This run uses the ASAP7 PDK with modified .lib files. The gates' delay, capacitance and power values were changed, so the results differ from those of the original ASAP7. The other PDK files (.lef, .gds, wire RC) are unchanged.

$ cat src/rtl/uart_defs.sv
// rtl/uart_defs.sv - shared UART constants and types
package uart_defs;

  // Width of one UART character as delivered by the receiver
  localparam int UART_DATA_W = 8;

  typedef logic [UART_DATA_W-1:0] uart_byte_t;

endpackage

$ cat src/rtl/fifo_ram_dp.sv
// rtl/fifo_ram_dp.sv - DEPTH x W storage, synchronous write, registered read, no reset
module fifo_ram_dp #(
  parameter int DEPTH  = 16,
  parameter int ADDR_W = 4,
  parameter int W      = 8
) (
  input  logic              clk,
  input  logic              wr_en,
  input  logic [ADDR_W-1:0] wr_addr,
  input  logic [W-1:0]      wr_data,
  input  logic              rd_en,
  input  logic [ADDR_W-1:0] rd_addr,
  output logic [W-1:0]      rd_q
);

  logic [W-1:0] mem [0:DEPTH-1];

  // Write port; a same-address read in the same cycle returns the old word
  always_ff @(posedge clk) begin
    if (wr_en) mem[wr_addr] <= wr_data;
  end

  // Registered read port; holds its value until the next enabled read
  always_ff @(posedge clk) begin
    if (rd_en) rd_q <= mem[rd_addr];
  end

endmodule

$ cat src/rtl/uart_rx_fifo.sv
// rtl/uart_rx_fifo.sv - byte FIFO behind a UART receiver with edge-detected writes
module uart_rx_fifo
  import uart_defs::*;
#(
  parameter int DEPTH  = 16,
  parameter int ADDR_W = 4
) (
  input  logic                   clk,
  input  logic                   reset,
  input  logic [UART_DATA_W-1:0] rx_data,
  input  logic                   rx_data_valid,
  input  logic                   rd_en,
  output logic [UART_DATA_W-1:0] rd_data,
  output logic                   rd_valid,
  output logic                   empty,
  output logic                   full,
  output logic [ADDR_W:0]        count,
  output logic                   overflow,
  input  logic                   clear_overflow
);

  localparam logic [ADDR_W:0] DEPTH_C = (ADDR_W+1)'(DEPTH);

  logic              rx_data_valid_q;
  logic              wr_pulse;
  logic              rd_acc;
  logic              wr_acc;
  logic              drop;
  logic              rd_seen;
  logic [ADDR_W-1:0] wr_ptr;
  logic [ADDR_W-1:0] rd_ptr;
  uart_byte_t        ram_q;

  assign empty    = (count == '0);
  assign full     = (count == DEPTH_C);
  assign wr_pulse = rx_data_valid & ~rx_data_valid_q;
  // A read never bypasses a same-cycle write into an empty FIFO
  assign rd_acc   = rd_en & ~empty;
  // When full, a simultaneous read frees the slot the write lands in
  assign wr_acc   = wr_pulse & (~full | rd_acc);
  assign drop     = wr_pulse & full & ~rd_acc;
  // Storage has no reset, so rd_data reads as zero until the first pop
  assign rd_data  = rd_seen ? ram_q : '0;

  // Valid-level history; starting at 1 blocks a write for a level already high at reset release
  always_ff @(posedge clk) begin
    if (reset) rx_data_valid_q <= 1'b1;
    else       rx_data_valid_q <= rx_data_valid;
  end

  // Pointers and occupancy
  always_ff @(posedge clk) begin
    if (reset) begin
      wr_ptr <= '0;
      rd_ptr <= '0;
      count  <= '0;
    end else begin
      if (wr_acc) wr_ptr <= wr_ptr + 1'b1;
      if (rd_acc) rd_ptr <= rd_ptr + 1'b1;
      if (wr_acc && !rd_acc)      count <= count + 1'b1;
      else if (rd_acc && !wr_acc) count <= count - 1'b1;
    end
  end

  // Read strobe, one cycle behind the accepted read, and first-pop marker
  always_ff @(posedge clk) begin
    if (reset) begin
      rd_valid <= 1'b0;
      rd_seen  <= 1'b0;
    end else begin
      rd_valid <= rd_acc;
      if (rd_acc) rd_seen <= 1'b1;
    end
  end

  // Sticky drop flag; a drop in the clearing cycle keeps it set
  always_ff @(posedge clk) begin
    if (reset)               overflow <= 1'b0;
    else if (drop)           overflow <= 1'b1;
    else if (clear_overflow) overflow <= 1'b0;
  end

  fifo_ram_dp #(
    .DEPTH  (DEPTH),
    .ADDR_W (ADDR_W),
    .W      (UART_DATA_W)
  ) u_ram (
    .clk     (clk),
    .wr_en   (wr_acc),
    .wr_addr (wr_ptr),
    .wr_data (rx_data),
    .rd_en   (rd_acc),
    .rd_addr (rd_ptr),
    .rd_q    (ram_q)
  );

endmodule

$ cat config.mk
export PLATFORM = asap7
export DESIGN_NAME = uart_rx_fifo
export DESIGN_NICKNAME = d
export VERILOG_FILES = /design/src/rtl/uart_defs.sv /design/src/rtl/fifo_ram_dp.sv /design/src/rtl/uart_rx_fifo.sv
export SDC_FILE = /design/constraint.sdc
export NUM_CORES = 1
export LEC_CHECK = 0
export BUFFER_PORTS_ARGS = -buffer_cell BUFx2_ASAP7_75t_R
export CELL_PAD_IN_SITES_DETAIL_PLACEMENT = 0
export CELL_PAD_IN_SITES_GLOBAL_PLACEMENT = 1
export CORE_UTILIZATION = 45
export CORNER = TC
export DETAILED_ROUTE_END_ITERATION = 10
export PLACE_DENSITY = 0.78
export RECOVER_POWER = 25
export REMOVE_ABC_BUFFERS = 1
export SYNTH_ARGS = -nofsm -noshare
export SYNTH_HDL_FRONTEND = slang
export SYNTH_SLANG_ARGS = --single-unit
export TC_NLDM_LIB_FILES = /design/modified/asap7sc7p5t_AO_RVT_TT_nldm_211120.lib /design/modified/asap7sc7p5t_INVBUF_RVT_TT_nldm_220122.lib /design/modified/asap7sc7p5t_OA_RVT_TT_nldm_211120.lib /design/modified/asap7sc7p5t_SIMPLE_RVT_TT_nldm_211120.lib /design/modified/asap7sc7p5t_SEQ_RVT_TT_nldm_220123.lib
$ cat constraint.sdc
# times in ps, capacitances in fF
create_clock -name clk -period 430 [get_ports clk]
set_input_delay 21.5 -clock clk [delete_from_list [all_inputs] [get_ports clk]]
set_output_delay 21.5 -clock clk [all_outputs]
set_load 3 [all_outputs]
$ cat asap7_excerpts/config.mk
# Excerpt of asap7/config.mk
# A value set with ?= is a default, which the design's own settings replace.
export DONT_USE_CELLS          = *x1p*_ASAP7* *xp*_ASAP7*
export DONT_USE_CELLS          += SDF* ICG*
export IO_PLACER_H             ?= M4
export IO_PLACER_V             ?= M5
export MIN_ROUTING_LAYER       ?= M2
export MIN_CLK_ROUTING_LAYER   ?= M4
export MAX_ROUTING_LAYER       ?= M7
$ cat asap7_excerpts/tech.lef
# Excerpt of asap7/lef/asap7_tech_1x_201209.lef
LAYER M2
  TYPE ROUTING ;
  DIRECTION HORIZONTAL ;
  WIDTH 0.018 ;
  PITCH 0.045 0.036 ;
END M2
LAYER M3
  TYPE ROUTING ;
  DIRECTION VERTICAL ;
  PITCH 0.036 ;
  WIDTH 0.018 ;
END M3
LAYER M4
  TYPE ROUTING ;
  DIRECTION HORIZONTAL ;
  PITCH 0.048 ;
  WIDTH 0.024 ;
END M4
LAYER M5
  TYPE ROUTING ;
  DIRECTION VERTICAL ;
  PITCH 0.048 ;
  WIDTH 0.024 ;
END M5
LAYER M6
  TYPE ROUTING ;
  DIRECTION HORIZONTAL ;
  PITCH 0.064 ;
  WIDTH 0.032 ;
END M6
LAYER M7
  TYPE ROUTING ;
  DIRECTION VERTICAL ;
  PITCH 0.064 ;
  WIDTH 0.032 ;
  TYPE ROUTING ;
  DIRECTION VERTICAL ;
END M7
# Excerpt of asap7/lef/asap7sc7p5t_28_R_1x_220121a.lef
SITE asap7sc7p5t
  CLASS CORE ;
  SIZE 0.054 BY 0.270 ;
END asap7sc7p5t
$ cat asap7_excerpts/setRC.tcl
# Excerpt of asap7/setRC.tcl
# kohm/um and fF/um, for estimates until the routed wires are extracted.
set_layer_rc -layer M2 -resistance 4.62311E-02 -capacitance 1.84542E-01
set_layer_rc -layer M3 -resistance 3.63251E-02 -capacitance 1.53955E-01
set_layer_rc -layer M4 -resistance 2.03083E-02 -capacitance 1.89434E-01
set_layer_rc -layer M5 -resistance 1.93005E-02 -capacitance 1.71593E-01
set_layer_rc -layer M6 -resistance 1.18619E-02 -capacitance 1.76146E-01
set_layer_rc -layer M7 -resistance 1.25311E-02 -capacitance 1.47030E-01
set_wire_rc -signal -resistance 3.23151E-02 -capacitance 1.73323E-01
set_wire_rc -clock -resistance 5.13971E-02 -capacitance 1.44549E-01
$ cat asap7_excerpts/modified/cells.lib
/* modified .lib (not the original values) */
/* Excerpt of the modified library that the flow read. Cells: for some kinds of gate, the type with
   the most total area after synthesis of the first run. It also covers part of the worst setup path
   after layout of the first run. Delay tables are given for some arcs of that path, cut to the rows
   and columns near its slews and loads. Of an arc's conditions, only those that set its delay on
   the path are kept. Further tables are examples, with their first few index points only. Units and
   nominal conditions, the same in each file, are given once. Other cells, attributes and tables are
   omitted. */
/* /design/modified/asap7sc7p5t_AO_RVT_TT_nldm_211120.lib (modified) */
library (asap7sc7p5t_AO_RVT_TT_nldm_211120) {
  delay_model : table_lookup;
  capacitive_load_unit (1,ff);
  leakage_power_unit : "1pW";
  time_unit : "1ps";
  voltage_unit : "1V";
  nom_voltage : 0.7;
  lu_table_template (delay_template_7x7_x1) {
    variable_1 : input_net_transition;
    variable_2 : total_output_net_capacitance;
  }
  power_lut_template (power_template_7x7_x1) {
    variable_1 : input_transition_time;
    variable_2 : total_output_net_capacitance;
  }
  cell (AO21x1_ASAP7_75t_R) {
    area : 0.08748;
    leakage_power () {
      value : 75.2265;
    }
    pin (Y) {
      direction : output;
      function : "(A1 * A2) + (B)";
      timing () {
        related_pin : "B";
        timing_sense : positive_unate;
        timing_type : combinational;
        when : "(!A1 * A2)";
        cell_fall (delay_template_7x7_x1) {
          index_1 ("5, 10");
          index_2 ("0.72, 1.44");
          values ( \
            "28.0935, 32.2126", \
            "29.7788, 33.8984" \
          );
        }
      }
      internal_power () {
        related_pin : "B";
        when : "(!A1 * !A2)";
        rise_power (power_template_7x7_x1) {
          index_1 ("5, 10");
          index_2 ("0.72, 1.44");
          values ( \
            "0.0778254, 0.080947", \
            "0.0746222, 0.0775675" \
          );
        }
      }
    }
    pin (A1) {
      direction : input;
      capacitance : 0.528224;
    }
    pin (A2) {
      direction : input;
      capacitance : 0.541519;
    }
    pin (B) {
      direction : input;
      capacitance : 0.5422;
    }
  }
}
/* /design/modified/asap7sc7p5t_INVBUF_RVT_TT_nldm_220122.lib (modified) */
library (asap7sc7p5t_INVBUF_RVT_TT_nldm_211120) {
  lu_table_template (delay_template_7x7_x1) {
    variable_1 : input_net_transition;
    variable_2 : total_output_net_capacitance;
  }
  cell (BUFx12f_ASAP7_75t_R) {
    area : 0.26244;
    leakage_power () {
      value : 343.789;
    }
    pin (Y) {
      direction : output;
      function : "A";
      timing () {
        related_pin : "A";
        timing_sense : positive_unate;
        timing_type : combinational;
        cell_rise (delay_template_7x7_x1) {
          index_1 ("5, 10");
          index_2 ("5.76, 11.52, 23.04");
          values ( \
            "18.9827, 22.219, 27.8399", \
            "21.2012, 24.4337, 30.0606" \
          );
        }
      }
    }
    pin (A) {
      direction : input;
      capacitance : 2.27259;
    }
  }
  cell (INVx1_ASAP7_75t_R) {
    area : 0.04374;
    leakage_power () {
      value : 21.4867;
    }
    pin (Y) {
      direction : output;
      function : "!A";
      timing () {
        related_pin : "A";
        timing_sense : negative_unate;
        timing_type : combinational;
        cell_fall (delay_template_7x7_x1) {
          index_1 ("40, 80, 160");
          index_2 ("0.72, 1.44, 2.88");
          values ( \
            "18.3112, 24.5952, 33.9248", \
            "23.9534, 32.7307, 45.8113", \
            "31.0755, 43.1097, 61.2244" \
          );
        }
      }
    }
    pin (A) {
      direction : input;
      capacitance : 0.836903;
    }
  }
}
/* /design/modified/asap7sc7p5t_OA_RVT_TT_nldm_211120.lib (modified) */
library (asap7sc7p5t_OA_RVT_TT_nldm_211120) {
  lu_table_template (delay_template_7x7_x1) {
    variable_1 : input_net_transition;
    variable_2 : total_output_net_capacitance;
  }
  cell (OA211x2_ASAP7_75t_R) {
    area : 0.11664;
    leakage_power () {
      value : 120.419;
    }
    pin (Y) {
      direction : output;
      function : "(A1 * B * C) + (A2 * B * C)";
    }
    pin (A1) {
      direction : input;
      capacitance : 0.507616;
    }
    pin (A2) {
      direction : input;
      capacitance : 0.537584;
    }
    pin (B) {
      direction : input;
      capacitance : 0.409564;
    }
    pin (C) {
      direction : input;
      capacitance : 0.420632;
    }
  }
  cell (OA21x2_ASAP7_75t_R) {
    area : 0.10206;
    pin (Y) {
      direction : output;
      function : "(A1 * B) + (A2 * B)";
      timing () {
        related_pin : "A2";
        timing_sense : positive_unate;
        timing_type : combinational;
        cell_fall (delay_template_7x7_x1) {
          index_1 ("10, 20, 40");
          index_2 ("5.76, 11.52, 23.04");
          values ( \
            "27.0995, 35.0879, 50.1234", \
            "29.599, 37.5742, 52.631", \
            "34.3887, 42.3174, 57.3877" \
          );
        }
      }
    }
    pin (A1) {
      direction : input;
      capacitance : 0.576871;
    }
    pin (A2) {
      direction : input;
      capacitance : 0.608287;
    }
    pin (B) {
      direction : input;
      capacitance : 0.59556;
    }
  }
}
/* /design/modified/asap7sc7p5t_SIMPLE_RVT_TT_nldm_211120.lib (modified) */
library (asap7sc7p5t_SIMPLE_RVT_TT_nldm_211120) {
  lu_table_template (delay_template_7x7_x1) {
    variable_1 : input_net_transition;
    variable_2 : total_output_net_capacitance;
  }
  power_lut_template (power_template_7x7_x1) {
    variable_1 : input_transition_time;
    variable_2 : total_output_net_capacitance;
  }
  cell (AND2x2_ASAP7_75t_R) {
    area : 0.08748;
    leakage_power () {
      value : 77.8887;
    }
    pin (Y) {
      direction : output;
      function : "(A * B)";
      timing () {
        related_pin : "B";
        timing_sense : positive_unate;
        timing_type : combinational;
        cell_rise (delay_template_7x7_x1) {
          index_1 ("5, 10, 20");
          index_2 ("1.44, 2.88, 5.76");
          values ( \
            "17.8364, 21.1597, 26.9492", \
            "19.3586, 22.6756, 28.4445", \
            "22.1629, 25.4554, 31.2414" \
          );
        }
      }
    }
    pin (A) {
      direction : input;
      capacitance : 0.579991;
    }
    pin (B) {
      direction : input;
      capacitance : 0.631586;
    }
  }
  cell (FAx1_ASAP7_75t_R) {
    area : 0.20412;
    leakage_power () {
      value : 101.851;
    }
    pin (CON) {
      direction : output;
      function : "(!A * !B) + (!A * !CI) + (!B * !CI)";
    }
    pin (SN) {
      direction : output;
      function : "(A * B * !CI) + (A * !B * CI) + (!A * B * CI) + (!A * !B * !CI)";
    }
    pin (A) {
      direction : input;
      capacitance : 2.0462;
    }
    pin (B) {
      direction : input;
      capacitance : 2.23632;
    }
    pin (CI) {
      direction : input;
      capacitance : 1.6738;
    }
  }
  cell (MAJx2_ASAP7_75t_R) {
    area : 0.13122;
    pin (Y) {
      direction : output;
      function : "(A * B) + (A * C) + (B * C)";
      timing () {
        related_pin : "C";
        timing_sense : positive_unate;
        timing_type : combinational;
        when : "(!A * B)";
        cell_fall (delay_template_7x7_x1) {
          index_1 ("10, 20, 40");
          index_2 ("1.44, 2.88, 5.76");
          values ( \
            "26.4292, 29.7005, 35.0859", \
            "29.0776, 32.3497, 37.7346", \
            "33.8761, 37.1377, 42.5392" \
          );
        }
      }
    }
    pin (A) {
      direction : input;
      capacitance : 0.669332;
    }
    pin (B) {
      direction : input;
      capacitance : 1.26304;
    }
    pin (C) {
      direction : input;
      capacitance : 1.07409;
    }
  }
  cell (NAND2x1_ASAP7_75t_R) {
    area : 0.08748;
    leakage_power () {
      value : 57.4784;
    }
    pin (Y) {
      direction : output;
      function : "(!A) + (!B)";
      timing () {
        related_pin : "A";
        timing_sense : negative_unate;
        timing_type : combinational;
        cell_rise (delay_template_7x7_x1) {
          index_1 ("5, 10, 20");
          index_2 ("0.72, 1.44, 2.88");
          values ( \
            "13.0751, 16.81, 24.0947", \
            "15.2365, 19.094, 26.3544", \
            "19.8459, 23.6307, 30.981" \
          );
        }
      }
    }
    pin (A) {
      direction : input;
      capacitance : 1.14861;
    }
    pin (B) {
      direction : input;
      capacitance : 1.14878;
    }
  }
  cell (NOR2x1_ASAP7_75t_R) {
    area : 0.08748;
    leakage_power () {
      value : 44.3139;
    }
    pin (Y) {
      direction : output;
      function : "(!A * !B)";
      timing () {
        related_pin : "B";
        timing_sense : negative_unate;
        timing_type : combinational;
        cell_fall (delay_template_7x7_x1) {
          index_1 ("40, 80");
          index_2 ("0.72, 1.44, 2.88");
          values ( \
            "20.3201, 26.034, 34.8517", \
            "26.8506, 34.5275, 46.6889" \
          );
        }
      }
      internal_power () {
        related_pin : "B";
        rise_power (power_template_7x7_x1) {
          index_1 ("5, 10");
          index_2 ("0.72, 1.44");
          values ( \
            "0.191588, 0.195343", \
            "0.185514, 0.191292" \
          );
        }
      }
    }
    pin (A) {
      direction : input;
      capacitance : 1.07146;
    }
    pin (B) {
      direction : input;
      capacitance : 1.08838;
    }
  }
  cell (OR2x2_ASAP7_75t_R) {
    area : 0.08748;
    leakage_power () {
      value : 70.5874;
    }
    pin (Y) {
      direction : output;
      function : "(A) + (B)";
      timing () {
        related_pin : "A";
        timing_sense : positive_unate;
        timing_type : combinational;
        cell_rise (delay_template_7x7_x1) {
          index_1 ("5, 10");
          index_2 ("1.44, 2.88");
          values ( \
            "15.139, 17.8995", \
            "16.5825, 19.356" \
          );
        }
      }
    }
    pin (A) {
      direction : input;
      capacitance : 0.618195;
    }
    pin (B) {
      direction : input;
      capacitance : 0.635332;
    }
  }
  cell (XNOR2x2_ASAP7_75t_R) {
    area : 0.16038;
    leakage_power () {
      value : 153.749;
    }
    pin (Y) {
      direction : output;
      function : "(A * B) + (!A * !B)";
      timing () {
        related_pin : "B";
        timing_sense : negative_unate;
        timing_type : combinational;
        when : "!A";
        cell_rise (delay_template_7x7_x1) {
          index_1 ("10, 20");
          index_2 ("1.44, 2.88, 5.76");
          values ( \
            "30.0348, 33.348, 39.416", \
            "33.0494, 36.3877, 42.4571" \
          );
        }
      }
    }
    pin (A) {
      direction : input;
      capacitance : 0.982382;
    }
    pin (B) {
      direction : input;
      capacitance : 0.949751;
    }
  }
}
/* /design/modified/asap7sc7p5t_SEQ_RVT_TT_nldm_220123.lib (modified) */
library (asap7sc7p5t_SEQ_RVT_TT_nldm_220123) {
  lu_table_template (delay_template_7x7) {
    variable_1 : input_net_transition;
    variable_2 : total_output_net_capacitance;
  }
  power_lut_template (passive_power_template_7x1) {
    variable_1 : input_transition_time;
  }
  cell (DFFHQNx1_ASAP7_75t_R) {
    area : 0.2916;
    leakage_power () {
      value : 174.6;
    }
    pin (QN) {
      direction : output;
      function : "IQN";
      timing () {
        related_pin : "CLK";
        timing_sense : non_unate;
        timing_type : rising_edge;
        cell_rise (delay_template_7x7) {
          index_1 ("20, 40");
          index_2 ("2.88, 5.76");
          values ( \
            "82.7988, 99.8317", \
            "89.722, 106.749" \
          );
        }
      }
    }
    pin (CLK) {
      direction : input;
      capacitance : 0.655136;
      internal_power () {
        when : "(!D * !QN)";
        fall_power (passive_power_template_7x1) {
          index_1 ("5, 10");
          values ( \
            "0.671389, 0.667374" \
          );
        }
      }
    }
    pin (D) {
      direction : input;
      capacitance : 0.771174;
    }
    ff (IQN,IQNN) {
      clocked_on : "CLK";
      next_state : "!D";
    }
  }
}
(results with the modified .lib)
# --- Word-level counts from Yosys, hierarchy flattened ---
# Memory sizes are Yosys's and may differ from the RTL's. A register that Yosys moved wholly into a read port is not among the register bits.
# Index checks and enable logic that the tools add are counted.
totals:
  out_inout_bits: 17
  ramBits: 128
  mem_count: 1
  word_cells: 37
  inputBits: 13
  register_bits: 17
op_classes:
  n_reduce_logical: 7
  bitwise_logic: 10
  eq_ne: 1
  mux: 7
  n_addsub: 4
mem_list:
  columns: ["name", "words", "width", "rd", "rd_ports_with_merged_regs", "wr", "line", "rtl"]
  rows:
  - ["u_ram.mem", 16, 8, 1, 1, 1, "fifo_ram_dp.sv:16", "logic [W-1:0] mem [0:DEPTH-1];"]
ops:
  columns: ["op", "count"]
  rows:
  - ["$mux 5", 2]
  - ["$add 4x1->4 const B", 2]
  - ["$mux 8", 1]
  - ["$add 5x1->5 const B", 1]
  - ["$and 1x1->1", 5]
  - ["$eq 5x5->1 const B", 1]
  - ["$logic_not 5->1", 1]
  - ["$sub 5x1->5 const B", 1]
  - ["$mux 1", 4]
  - ["$not 1->1", 4]
  - ["$reduce_bool 2->1", 2]
  - ["$logic_and 1x1->1", 2]
  - ["$logic_not 1->1", 2]
  - ["$or 1x1->1", 1]

# --- Logic depth before layout (Yosys ltp) ---
# Gate-level depths: netlist of the first run.
depth:
  ltp_word: 9
  depth_mapped: 12
  ltp_nobuf: 10

# --- Cells and area by module ---
# Synthesis of the first run repeated with hierarchy kept, for this count alone.
unflattened:
  hier_cells: 833
  area_unflattened_um2: 108.417
modules_own_cells:
  columns: ["mod", "instances", "seq_area_each_um2", "cells_each", "area_each_um2"]
  rows:
  - ["fifo_ram_dp", 1, 39.658, 705, 92.568]
  - ["uart_rx_fifo", 1, 4.957, 128, 15.848]

# --- Least setup slack after synthesis of the first run ---
# Ideal clock, no wire load.
synth_timing:
  path_type: "register -> register"
  startpoint: "register count[2]"
  endpoint: "register count[3]"
  path_stages_with_launch: 12
  t_required_ps: 406.8
  n_path_buf: 1
  path_slack_ps: 22.5
  t_arrival_ps: 384.3
  path_cell_list: "DFFHQNx1 -> AND4x2 -> NOR2x1 -> OA21x2 -> BUFx2 -> MAJx2 -> FAx1 -> INVx1 -> AND3x1 -> AO21x1 -> XNOR2x2 -> AND2x2"
synth_between:
  elab_chain_len: 8
  elab_cells_between_ends: 16
  classes_between: "add/sub (2); eq/ne (1); mux (2); bitwise (5); reduce/logical (6)"
synth_lines:
  columns: ["element", "line", "rtl"]
  rows:
  - ["from (decl)", "uart_rx_fifo.sv:17", "output logic [ADDR_W:0] count,"]
  - ["from (signal assigned)", "uart_rx_fifo.sv:60", "if (wr_acc && !rd_acc) count <= count + 1'b1;"]
  - ["from (signal assigned)", "uart_rx_fifo.sv:61", "else if (rd_acc && !wr_acc) count <= count - 1'b1;"]
  - ["$logic_not 5->1", "uart_rx_fifo.sv:34", "assign empty = (count == '0);"]
  - ["$not 1->1", "uart_rx_fifo.sv:38", "assign rd_acc = rd_en & ~empty;"]
  - ["$and 1x1->1", "uart_rx_fifo.sv:38", null]
  - ["$or 1x1->1", "uart_rx_fifo.sv:40", "assign wr_acc = wr_pulse & (~full | rd_acc);"]
  - ["$and 1x1->1", "uart_rx_fifo.sv:40", null]
  - ["$logic_not 1->1", "uart_rx_fifo.sv:61", null]
  - ["$logic_and 1x1->1", "uart_rx_fifo.sv:61", null]
  - ["$reduce_bool 2->1 (no line)", null, null]
# Parallel ways exist; a longest one is shown, timed or not. The select of a mux whose other input is x is not followed.
# A chain may end at the register's enable or synchronous reset.

# --- Worst setup path in the final report of the first run ---
layout_timing:
  startpoint: "register count[3]"
  endpoint: "register count[3]"
# The elaborated chain is that of the path after synthesis.

# --- Cells and area after synthesis of the first run, for the excerpt's cell types ---
synth_cell_usage:
  columns: ["lib_cell", "count", "area_um2"]
  rows:
  - ["DFFHQNx1", 153, 44.615]
  - ["AO21x1", 163, 14.259]
  - ["NOR2x1", 138, 12.072]
  - ["AND2x2", 66, 5.774]
  - ["OA211x2", 42, 4.899]
  - ["BUFx12f", 18, 4.724]
  - ["OR2x2", 27, 2.362]
  - ["NAND2x1", 22, 1.925]
  - ["INVx1", 43, 1.881]
  - ["XNOR2x2", 6, 0.962]
  - ["OA21x2", 6, 0.612]
  - ["FAx1", 1, 0.204]
  - ["MAJx2", 1, 0.131]
  - ["types not in the excerpt (21)", 128, 12.962]
  - ["total", 814, 107.382]

# --- Cell delays on the worst setup path of the routed design of the first run ---
# Loads are pin plus wire capacitance. Wire resistance can move a delay away from a plain table lookup.
layout_path_start:
  path_type: "register -> register"
  launch_clk_at_ps: 111.4
layout_path_arcs:
  columns: ["lib_cell", "pins", "edges", "wire_delay_in_ps", "in_slew_ps", "fanout", "load_fF", "cell_delay_ps", "t_out_ps"]
  rows:
  - ["DFFHQNx1", "CLK -> QN", "rise -> rise", 0.0, 24.5, 5, 4.16, 91.7, 203.1]
  - ["AND4x1", "D -> Y", "rise -> rise", 0.4, 63.0, 8, 6.75, 58.9, 262.4]
  - ["NOR2x1", "B -> Y", "rise -> fall", 0.7, 63.0, 1, 0.64, 23.3, 286.4]
  - ["OA21x2", "A2 -> Y", "fall -> fall", 0.0, 23.8, 7, 7.70, 32.5, 318.9]
  - ["MAJx2", "C -> Y", "fall -> fall", 1.5, 27.5, 1, 1.92, 31.9, 352.3]
  - ["FAx1", "CI -> CON", "fall -> rise", 0.2, 13.2, 2, 1.64, 26.1, 378.6]
  - ["INVx1", "A -> Y", "rise -> fall", 0.1, 44.8, 1, 0.82, 19.8, 398.6]
  - ["AND3x1", "A -> Y", "fall -> fall", 0.1, 21.5, 1, 0.63, 17.5, 416.1]
  - ["AO21x1", "B -> Y", "fall -> fall", 0.0, 8.1, 1, 1.10, 31.3, 447.4]
  - ["XNOR2x2", "B -> Y", "fall -> rise", 0.1, 17.3, 1, 0.86, 30.9, 478.4]
  - ["AND2x2", "B -> Y", "rise -> rise", 0.1, 11.0, 1, 0.92, 18.4, 496.9]
layout_capture:
  t_arrival_ps: 497.0
  t_required_ps: 530.6
  path_slack_ps: 33.5

(results with the modified .lib)
==> results.sh, run 1 <==
export IMPL_outcome="finished clean"
export IMPL_drc=0
export IMPL_arrival_ps=497
export IMPL_skew_ps=7.99
export IMPL_first_iter_violations=188
export IMPL_crit_path_cell_trace="AND4x1 > NOR2x1 > OA21x2 > MAJx2 > FAx1 > INVx1 > AND3x1 > AO21x1 > XNOR2x2 > AND2x2"
export IMPL_ios=30
export IMPL_netlist_area_um2=107
export IMPL_fin_util_pct=48.1
export IMPL_start_util_pct=46.1
export IMPL_critical_path_top_delay_family="simple AND/OR/NAND/NOR gates"
export IMPL_die_x_um=17.4
export IMPL_r2r_start="count[3]"
export IMPL_hold_viol=0
export IMPL_yosysSeqAreaShare_pct=41.5
export IMPL_cap_violations=0
export IMPL_r2r_cells=10
export IMPL_die_h_um=17.4
export IMPL_gp_congestion=0.566
export IMPL_postCtsSetupRepairBufs=0
export IMPL_finalSetupViolations=0
export IMPL_gr_total_overflow=0
export IMPL_worstSetupEndpointType="register"
export IMPL_core_rowCount=56
export IMPL_grt_pass1_vias=6356
export IMPL_yosys_cell_count_top_type="AO21x1"
export IMPL_holdWs_ps=0.318
export IMPL_path_clk_slew_ps=25
export IMPL_dpl_cell_count=899
export IMPL_worstMarginPinSlew_ps=149
export IMPL_worstReg2RegEnd="count[3]"
export IMPL_critPathSlowestCell="DFFHQNx1"
export IMPL_synth_largest_area_cell="DFFHQNx1"
export IMPL_start_kind="register"
export IMPL_worstPathMaxFanout=8
export IMPL_critPathBufInv=1
export IMPL_leakagePower_nw=67.0
export IMPL_clk_latency_ps=111
export IMPL_cp_depth=10
export IMPL_core_um2=233
export IMPL_avgRoutedWirePerCell_um=2.19
export IMPL_first_pass_iters=4
export IMPL_clockRootBuffer="BUFx4"
export IMPL_async_reset_ff_share_pct=0
export IMPL_grt_max_degree=43
export IMPL_worstHoldPathType="primary input to register"
export IMPL_cts_buffers=17
export IMPL_stdcell_count=955
export IMPL_hold_buffers=23
export IMPL_dieArea_um2=304
export IMPL_syn_to_final_growth_pct=4.28
export IMPL_ys_top_cells_by_count="163 x AO21x1, 153 x DFFHQNx1, 138 x NOR2x1, 66 x AND2x2, 43 x INVx1"
export IMPL_dr_total_vias=6901
export IMPL_wirelength_um=2090
export IMPL_synth_area_top_cells="DFFHQNx1 42%, AO21x1 13%, NOR2x1 11%, AND2x2 5.4%, OA211x2 4.6%"
export IMPL_r2r_slack_ps=34
export IMPL_worst_setup_path_type="register to register"
export IMPL_startpoint="count[3]"
export IMPL_peakVddDrop_mv=4.71
export IMPL_synth_ff_type="DFFHQNx1"
export IMPL_synth_warnings=1
export IMPL_max_slew_margin_rel_pct=53.5
export IMPL_hpwl_um=1400
export IMPL_cts_max_level=4
export IMPL_n_antenna_cell=0
export IMPL_drt_vias_per_instance=7.23
export IMPL_grt_pass1_wl_um=3280
export IMPL_cts_num_sinks=153
export IMPL_antenna_left=0
export IMPL_final_net_count=844
export IMPL_synth_cell_types=34
export IMPL_synth_cells=814
export IMPL_cts_tree="built"
export IMPL_syn_avg_cell_area_um2=0.132
export IMPL_clockBufferDepth=2
export IMPL_ys_ff_latch=153
export IMPL_cts_resized=0
export IMPL_drv_slew=0
export IMPL_critPathRequiredTime_ps=531
export IMPL_clock_fmax_mhz=2520
export IMPL_grtUsageTotal_pct=8.51
export IMPL_fin_crit_ps=396
export IMPL_post_route_cells_drive_above_1_share_pct=33.6
export IMPL_critPathMaxStageDelay_ps=92
export IMPL_power_density_mw_per_mm2=12800
export IMPL_fin_crit_sh_pct=92.2
export IMPL_critPathCapture="count[3]"
export IMPL_port_buffers=29
export IMPL_rsz0062_at_grt="false"
export IMPL_synth_top_cell_area_share_pct=41.5
metrics by stage:
stage	setup TNS, ps	power, mW	setup slack, ps	instance area [um2]
6_report	0	1.43	33.5	112
5_1_grt	0	1.47	20.7	112
4_1_cts	0	1.44	42.7	112
3_5_place_dp	0	1.03	41.9	105
3_3_place_gp	0	1.02	47.1	105
2_1_floorplan	-4232	0.934	-564	98.8
power breakdown:
part	total (mW)	switching [mW]	internal, mW
logic	0.376	0.222	0.154
registers	0.629	0.0416	0.587
clock network	0.431	0.221	0.210
total	1.43	0.484	0.951
final cells by class:
| cell class | count | area, um2 |
|---|---|---|
| inverters | 43 | 1.90 |
| flip-flops and latches | 153 | 44.6 |
| clock inverters | 12 | 1.09 |
| clock buffers | 20 | 4.21 |
| well taps | 112 | 3.27 |
| repair buffers | 64 | 4.83 |
| multi-input cells | 551 | 52.0 |
| fillers | 1162 | 121 |
registers in the layout, indices dropped and copies added, names as in the netlist:
register         cells
wr_ptr               4
u_ram.rd_q           8
rd_seen              1
count                5
rd_ptr               4
rd_valid             1
overflow             1
rx_data_valid_q      1
u_ram.mem          128
cells by family after synthesis:
family | Yosys count | synth area share [%]
buf+inv | 110 | 9.75
flops | 153 | 41.5
xor+xnor | 7 | 1.05
fa+ha+maj | 2 | 0.312
simple gates | 294 | 25.0
compound gates | 248 | 22.3
layout by cell type (no fill, tap or decap), types with 4 or more instances in the layout:
cell type,Yosys,layout
OA211x2,42,42
AND3x2,10,9
INVx3,0,4
NOR2x1,138,138
BUFx3,7,6
INVx1,43,42
OR2x2,27,27
INVx5,0,5
BUFx2,39,57
DFFHQNx1,153,152
OR3x1,6,6
AOI21x1,10,10
NAND2x1,22,22
AND3x1,9,10
OA21x2,6,6
BUFx10,0,17
OR4x1,6,6
AO21x1,163,163
XNOR2x2,6,6
AND2x2,66,67
OAI21x1,4,4
OA33x2,4,4
AO21x2,17,17
worst register-to-register path: stages (launching register included):
cell and delay [ps]:
DFFHQNx1 92, AND4x1 59, NOR2x1 24, OA21x2 33
MAJx2 33, FAx1 26, INVx1 20, AND3x1 18
AO21x1 31, XNOR2x2 31, AND2x2 19
how the worst min path moves through the flow:
stage	to	cells after the start	slack (ps)	from
after floorplan	rd_seen	1	16	reset
after detailed placement	rx_data_valid_q	2	51	rx_data_valid
after global placement	rx_data_valid_q	2	51	rx_data_valid
after CTS	u_ram.mem[2][1]	3	0.1	rx_data[1]
after global routing	u_ram.mem[15][4]	3	0.4	rx_data[4]
final	u_ram.mem[12][7]	3	0.3	rx_data[7]
layer usage:
metal,track usage [%],up-vias,wire length (um)
M1,-,2733,-
M2,20.8,3785,890
M3,17.0,354,1010
M4,2.15,29,166
M5,1.51,0,22
M6,0,0,0
M7,0,-,0
(Power assumes the default switching activity.)
==> run 2, diff against run 1 <==
--- a/config.mk
+++ b/config.mk
@@ -11,9 +11,8 @@
 export CORE_UTILIZATION = 45
 export CORNER = TC
 export DETAILED_ROUTE_END_ITERATION = 10
-export PLACE_DENSITY = 0.78
+export PLACE_DENSITY_LB_ADDON = 0.08
 export RECOVER_POWER = 25
-export REMOVE_ABC_BUFFERS = 1
 export SYNTH_ARGS = -nofsm -noshare
 export SYNTH_HDL_FRONTEND = slang
 export SYNTH_SLANG_ARGS = --single-unit
(results with the modified .lib)
==> results.sh, run 2 (synthesis results as in run 1) <==
export IMPL_outcome="finished clean"
export IMPL_worstPathMaxFanout=8
export IMPL_drc=0
export IMPL_peakVddDrop_mv=4.28
export IMPL_drt_vias_per_instance=7.06
export IMPL_port_buffers=29
export IMPL_fin_util_pct=48.5
export IMPL_skew_ps=8.69
export IMPL_final_common_cell="AO21x1"
export IMPL_layout_common_cells="163 x AO21x1, 152 x DFFHQNx1, 138 x NOR2x1, 67 x AND2x2, 56 x BUFx2"
export IMPL_syn_to_final_growth_pct=5.08
export IMPL_arrival_ps=474
export IMPL_power_density_mw_per_mm2=13100
export IMPL_top_regs="u_ram.mem (128), u_ram.rd_q (8), count (5)"
export IMPL_cap_violations=0
export IMPL_dpl_worst_slack_ps=61.1
export IMPL_finalSetupViolations=0
export IMPL_worstSetupEndpointType="register"
export IMPL_start_util_pct=46.1
export IMPL_clk_latency_ps=110
export IMPL_critPathRequiredTime_ps=527
export IMPL_n_antenna_cell=0
export IMPL_cts_buffers=17
export IMPL_dr_total_vias=6747
export IMPL_core_um2=233
export IMPL_cts_max_level=4
export IMPL_die_x_um=17.4
export IMPL_die_h_um=17.4
export IMPL_largest_reg_flops=128
export IMPL_ios=30
export IMPL_gp_congestion=0.568
export IMPL_grt_max_degree=49
export IMPL_clockRootBuffer="BUFx4"
export IMPL_fin_tns_setup_ps=0
export IMPL_avgRoutedWirePerCell_um=2.27
export IMPL_worstHoldPathType="primary input to register"
export IMPL_worstMarginPinSlew_ps=165
export IMPL_setup_slack_ps=53.1
export IMPL_fin_crit_sh_pct=87.6
export IMPL_drv_slew=0
export IMPL_clockBufferDepth=2
export IMPL_grt_pass1_vias=6288
export IMPL_gr_total_overflow=0
export IMPL_cts_resized=0
export IMPL_dieArea_um2=304
export IMPL_critPathSlowestCell="DFFHQNx1"
export IMPL_critPathMaxStageDelay_ps=73
export IMPL_post_route_cells_drive_above_1_share_pct=33.7
export IMPL_grt_pass1_wl_um=3330
export IMPL_critPathBufInv=1
export IMPL_path_clk_slew_ps=24
export IMPL_syn_nets=828
export IMPL_cts_num_sinks=153
export IMPL_core_rowCount=56
export IMPL_grtUsageTotal_pct=8.80
export IMPL_leakagePower_nw=67.6
export IMPL_start_kind="register"
export IMPL_crit_path_cell_trace="AND4x1 > NOR2x1 > OA21x2 > MAJx2 > FAx1 > INVx1 > AND3x1 > AO21x1 > XNOR2x2 > AND2x2"
export IMPL_hold_viol=0
export IMPL_max_slew_margin_rel_pct=48.5
export IMPL_final_net_count=844
export IMPL_clock_fmax_mhz=2650
export IMPL_first_iter_violations=135
export IMPL_fin_crit_ps=377
export IMPL_rsz0062_at_grt="false"
export IMPL_hpwl_um=1440
export IMPL_worst_setup_path_type="register to register"
export IMPL_cts_tree="built"
export IMPL_critical_path_top_delay_family="simple AND/OR/NAND/NOR gates"
export IMPL_first_pass_iters=4
export IMPL_wirelength_um=2170
export IMPL_antenna_left=0
export IMPL_top_register="u_ram.mem"
## run 2: changes by cell type in the layout (fill, tap and decap cells not counted), sizes merged
cell,change
BUF,+4
INV,-4
## run 2: area by class of cell
class,count,area [um2]
well taps,112,3.27
clock buffers,24,5.26
multi-input cells,551,52.2
fillers,1199,120
clock inverters,8,0.656
repair buffers,64,4.90
flip-flops and latches,153,44.6
inverters,43,1.90
## run 2: through the flow
step | std cells | hold WS (ps) | instance area (um2) | total power [mW]
after floorplan | 814 | 16.3 | 107 | 0.960
after global placement | 903 | 50.5 | 106 | 1.03
after detailed placement | 903 | 50.9 | 106 | 1.03
after CTS | 955 | 1.08 | 113 | 1.49
after global routing | 955 | 0.575 | 113 | 1.51
final | 955 | 0.0605 | 113 | 1.48
## run 2: power by group
part / internal, mW / total (mW) / switching, mW
Combinational: 0.156 / 0.386 / 0.230
Clock: 0.252 / 0.463 / 0.211
Sequential: 0.587 / 0.626 / 0.0395
## run 2: worst paths after layout
path                                   endpoint  slack (ps)  cells after the start            start
worst max register to register         count[3]          53                     10         count[1]
worst max-delay path                   count[3]          53                     10         count[1]
worst min-delay path            u_ram.mem[4][5]        0.06                      3       rx_data[5]
worst min register to register  u_ram.mem[7][6]          67                      1  u_ram.mem[7][6]
## run 2: per-layer routing
| layer | vias to the layer above | GRT usage (%) | wire length [um] |
|---|---|---|---|
| M7 | - | 0 | 0 |
| M6 | 0 | 0 | 0 |
| M5 | 0 | 1.60 | 21 |
| M4 | 18 | 2.16 | 142 |
| M3 | 240 | 16.7 | 998 |
| M2 | 3756 | 22.5 | 1000 |
| M1 | 2733 | - | - |
## run 2: repair_timing
action                                  in CTS  in global routing
endpoints found under the setup margin       0                  0
setup buffers                                0                  0
endpoints found under the hold margin      134                  0
hold buffers                                20                  0
## run 2: tightest hold or removal path, stage by stage
cell,delay [ps]
BUFx2,18
BUFx2,43
AO21x1,45
==> run 3, diff against run 2 <==
--- a/config.mk
+++ b/config.mk
@@ -8,12 +8,14 @@
 export BUFFER_PORTS_ARGS = -buffer_cell BUFx2_ASAP7_75t_R
 export CELL_PAD_IN_SITES_DETAIL_PLACEMENT = 0
 export CELL_PAD_IN_SITES_GLOBAL_PLACEMENT = 1
-export CORE_UTILIZATION = 45
+export CORE_UTILIZATION = 40
 export CORNER = TC
 export DETAILED_ROUTE_END_ITERATION = 10
 export PLACE_DENSITY_LB_ADDON = 0.08
 export RECOVER_POWER = 25
 export SYNTH_ARGS = -nofsm -noshare
 export SYNTH_HDL_FRONTEND = slang
+export SYNTH_HIERARCHICAL = 1
+export SYNTH_MINIMUM_KEEP_SIZE = 0
 export SYNTH_SLANG_ARGS = --single-unit
 export TC_NLDM_LIB_FILES = /design/modified/asap7sc7p5t_AO_RVT_TT_nldm_211120.lib /design/modified/asap7sc7p5t_INVBUF_RVT_TT_nldm_220122.lib /design/modified/asap7sc7p5t_OA_RVT_TT_nldm_211120.lib /design/modified/asap7sc7p5t_SIMPLE_RVT_TT_nldm_211120.lib /design/modified/asap7sc7p5t_SEQ_RVT_TT_nldm_220123.lib
(results with the modified .lib)
==> results.sh, run 3 <==
export IMPL_outcome="finished clean"
export IMPL_r2r_cells=6
export IMPL_synth_cell_types=47
export IMPL_crit_path_cell_trace="INVx4 > BUFx8 > NAND2x1 > AO33x2 > OR4x1 > OA211x2"
export IMPL_grtUsageTotal_pct=8.52
export IMPL_ys_top_cells_by_count="166 x NAND2x1, 153 x DFFHQNx1, 74 x OA21x2, 65 x AO21x1, 63 x INVx1"
export IMPL_critPathSlowestCell="DFFHQNx1"
export IMPL_critPathRequiredTime_ps=532
export IMPL_power_density_mw_per_mm2=12800
export IMPL_cts_max_level=4
export IMPL_fin_tns_setup_ps=0
export IMPL_cts_tree="built"
export IMPL_synth_largest_area_cell="DFFHQNx1"
export IMPL_startpoint="rd_ptr[0]"
export IMPL_ys_ff_latch=153
export IMPL_worst_setup_path_type="register to register"
export IMPL_top_register="u_ram/mem"
export IMPL_yosysSeqAreaShare_pct=41.2
export IMPL_top_regs="u_ram/mem (128), u_ram/rd_q (8), count (5)"
export IMPL_grt_pass1_vias=6717
export IMPL_max_slew_margin_rel_pct=35.4
export IMPL_synth_area_top_cells="DFFHQNx1 41%, NAND2x1 13%, OA21x2 7.0%, AO21x1 5.2%, NOR2x1 4.2%"
export IMPL_cts_num_sinks=153
export IMPL_gp_congestion=0.536
export IMPL_n_antenna_cell=0
export IMPL_syn_nets=847
export IMPL_syn_to_final_growth_pct=7.89
export IMPL_placed_cell_area_um2=109
export IMPL_rsz0062_at_grt="false"
export IMPL_critPathMaxStageDelay_ps=104
export IMPL_worstMarginPinSlew_ps=207
export IMPL_critPathCapture="u_ram/rd_q[0]"
export IMPL_drt_vias_per_instance=7.28
export IMPL_cap_violations=0
export IMPL_clk_latency_ps=111
export IMPL_postCtsSetupRepairBufs=0
export IMPL_start_util_pct=40.8
export IMPL_ios=30
export IMPL_worstReg2RegEnd="u_ram/rd_q[0]"
export IMPL_final_cell_area_um2=117
export IMPL_drv_slew=0
export IMPL_final_net_count=887
export IMPL_avgRoutedWirePerCell_um=2.37
export IMPL_first_pass_iters=4
export IMPL_r2r_slack_ps=16
export IMPL_start_kind="register"
export IMPL_dieArea_um2=341
export IMPL_clockRootBuffer="BUFx4"
export IMPL_worstHoldPathType="primary input to register"
export IMPL_grt_pass1_wl_um=3620
export IMPL_cts_buffers=17
export IMPL_synth_top_cell_area_share_pct=41.2
export IMPL_hold_viol=0
export IMPL_post_route_cells_drive_above_1_share_pct=35.7
export IMPL_synth_warnings=33
export IMPL_antenna_left=0
export IMPL_hpwl_um=1480
export IMPL_core_rowCount=60
export IMPL_r2r_start="rd_ptr[0]"
export IMPL_dr_total_vias=7320
export IMPL_first_iter_violations=114
export IMPL_die_x_um=18.5
export IMPL_syn_avg_cell_area_um2=0.130
export IMPL_path_clk_slew_ps=24
export IMPL_gr_total_overflow=0
export IMPL_finalSetupViolations=0
export IMPL_layout_common_cells="166 x NAND2x1, 153 x DFFHQNx1, 75 x BUFx2, 74 x OA21x2, 65 x AO21x1"
export IMPL_worstSetupEndpointType="register"
export IMPL_largest_reg_flops=128
export IMPL_final_common_cell="NAND2x1"
export IMPL_fin_crit_sh_pct=96.2
export IMPL_netlist_area_um2=108
export IMPL_fin_crit_ps=414
export IMPL_leakagePower_nw=71.8
export IMPL_fin_total_pwr_mw=1.49
export IMPL_async_reset_ff_share_pct=0
export IMPL_wirelength_um=2380
export IMPL_grt_max_degree=84
export IMPL_worstPathMaxFanout=83
export IMPL_peakVddDrop_mv=5.31
export IMPL_port_buffers=29
export IMPL_die_h_um=18.5
export IMPL_yosys_cell_count_top_type="NAND2x1"
export IMPL_arrival_ps=516
export IMPL_skew_ps=8.11
export IMPL_drc=0
export IMPL_synth_ff_type="DFFHQNx1"
export IMPL_synth_cells=833
export IMPL_clockBufferDepth=2
export IMPL_clock_fmax_mhz=2420
export IMPL_core_um2=266
[run 3: cell types whose count changed after synthesis, sizes merged, moves of 7 or more]
| cell | before | now |
|---|---|---|
| OR4 | 7 | 16 |
| OR2 | 27 | 6 |
| OA21 | 6 | 74 |
| NOR2 | 140 | 53 |
| AOI21 | 10 | 3 |
| AO21 | 180 | 72 |
| NAND2 | 22 | 168 |
| AND2 | 67 | 36 |
| AO33 | 0 | 12 |
| INV | 43 | 71 |
| OR3 | 6 | 14 |
[run 3: kinds of logic (layout without fill, tap and decap cells)]
group / Yosys count / after routing / synth area share (%)
AND/OR/NAND/NOR: 325 / 325 / 27.3
AO/OA/AOI/OAI: 213 / 213 / 20.9
flip-flops: 153 / 153 / 41.2
buffers and inverters: 136 / 189 / 9.71
XOR/XNOR: 4 / 4 / 0.592
adder cells (fa/ha/maj): 2 / 2 / 0.309
[run 3: final cells by class]
class | count | area (um2)
fill | 1315 | 149
multi-input combinational | 544 | 53.3
sequential | 153 | 44.6
timing repair buffer | 86 | 6.63
clock buffer | 21 | 4.33
tap | 120 | 3.50
inverter | 71 | 3.37
clock inverter | 11 | 1.25
[run 3: how the worst min path moves through the flow]
stage	endpoint	start	depth (start not counted)	slack [ps]
4_1_cts	u_ram/mem[3][3]	rx_data[3]	4	0.6
3_5_place_dp	rx_data_valid_q	rx_data_valid	2	57
3_3_place_gp	rx_data_valid_q	rx_data_valid	2	56
2_1_floorplan	rx_data_valid_q	rx_data_valid	1	26
6_report	rx_data_valid_q	rx_data_valid	5	7
5_1_grt	rx_data_valid_q	rx_data_valid	5	2
[run 3: through the flow]
step                worst slack, ps  utilization (%)  cells  hold WS (ps)
finish                         16.3             44.0   1006          7.41
global route                   1.97             44.0   1006          1.99
CTS                            20.8             44.1   1004         0.569
detailed placement             25.1             41.0    936          57.2
global placement               31.3             41.0    936          56.2
floorplan                      2.23                -    833          26.0
[run 3: power by group]
group,internal (mW),switching (mW)
Clock,0.215,0.226
Sequential,0.578,0.0343
Combinational,0.161,0.280
[run 3: repair_timing]
action	4_1_cts	5_1_grt
hold buffers	36	2
resized for setup	0	1
endpoints found under the setup margin	0	2
hold endpoints to repair	139	3
[run 3: worst max-delay path: cells and delay by family (launching register included)]
kind                   cells  cell delay [ps]
flip-flops                 1              104
buffers and inverters      2              103
AO/OA/AOI/OAI              2               95
AND/OR/NAND/NOR            2               57
[run 3: routing by layer]
metal,global-route usage (%),vias up,wire (um)
M7,0,-,0
M6,0,0,0
M5,1.93,0,57
M4,1.92,44,113
M3,17.5,292,1180
M2,20.0,4133,1030
M1,-,2851,-
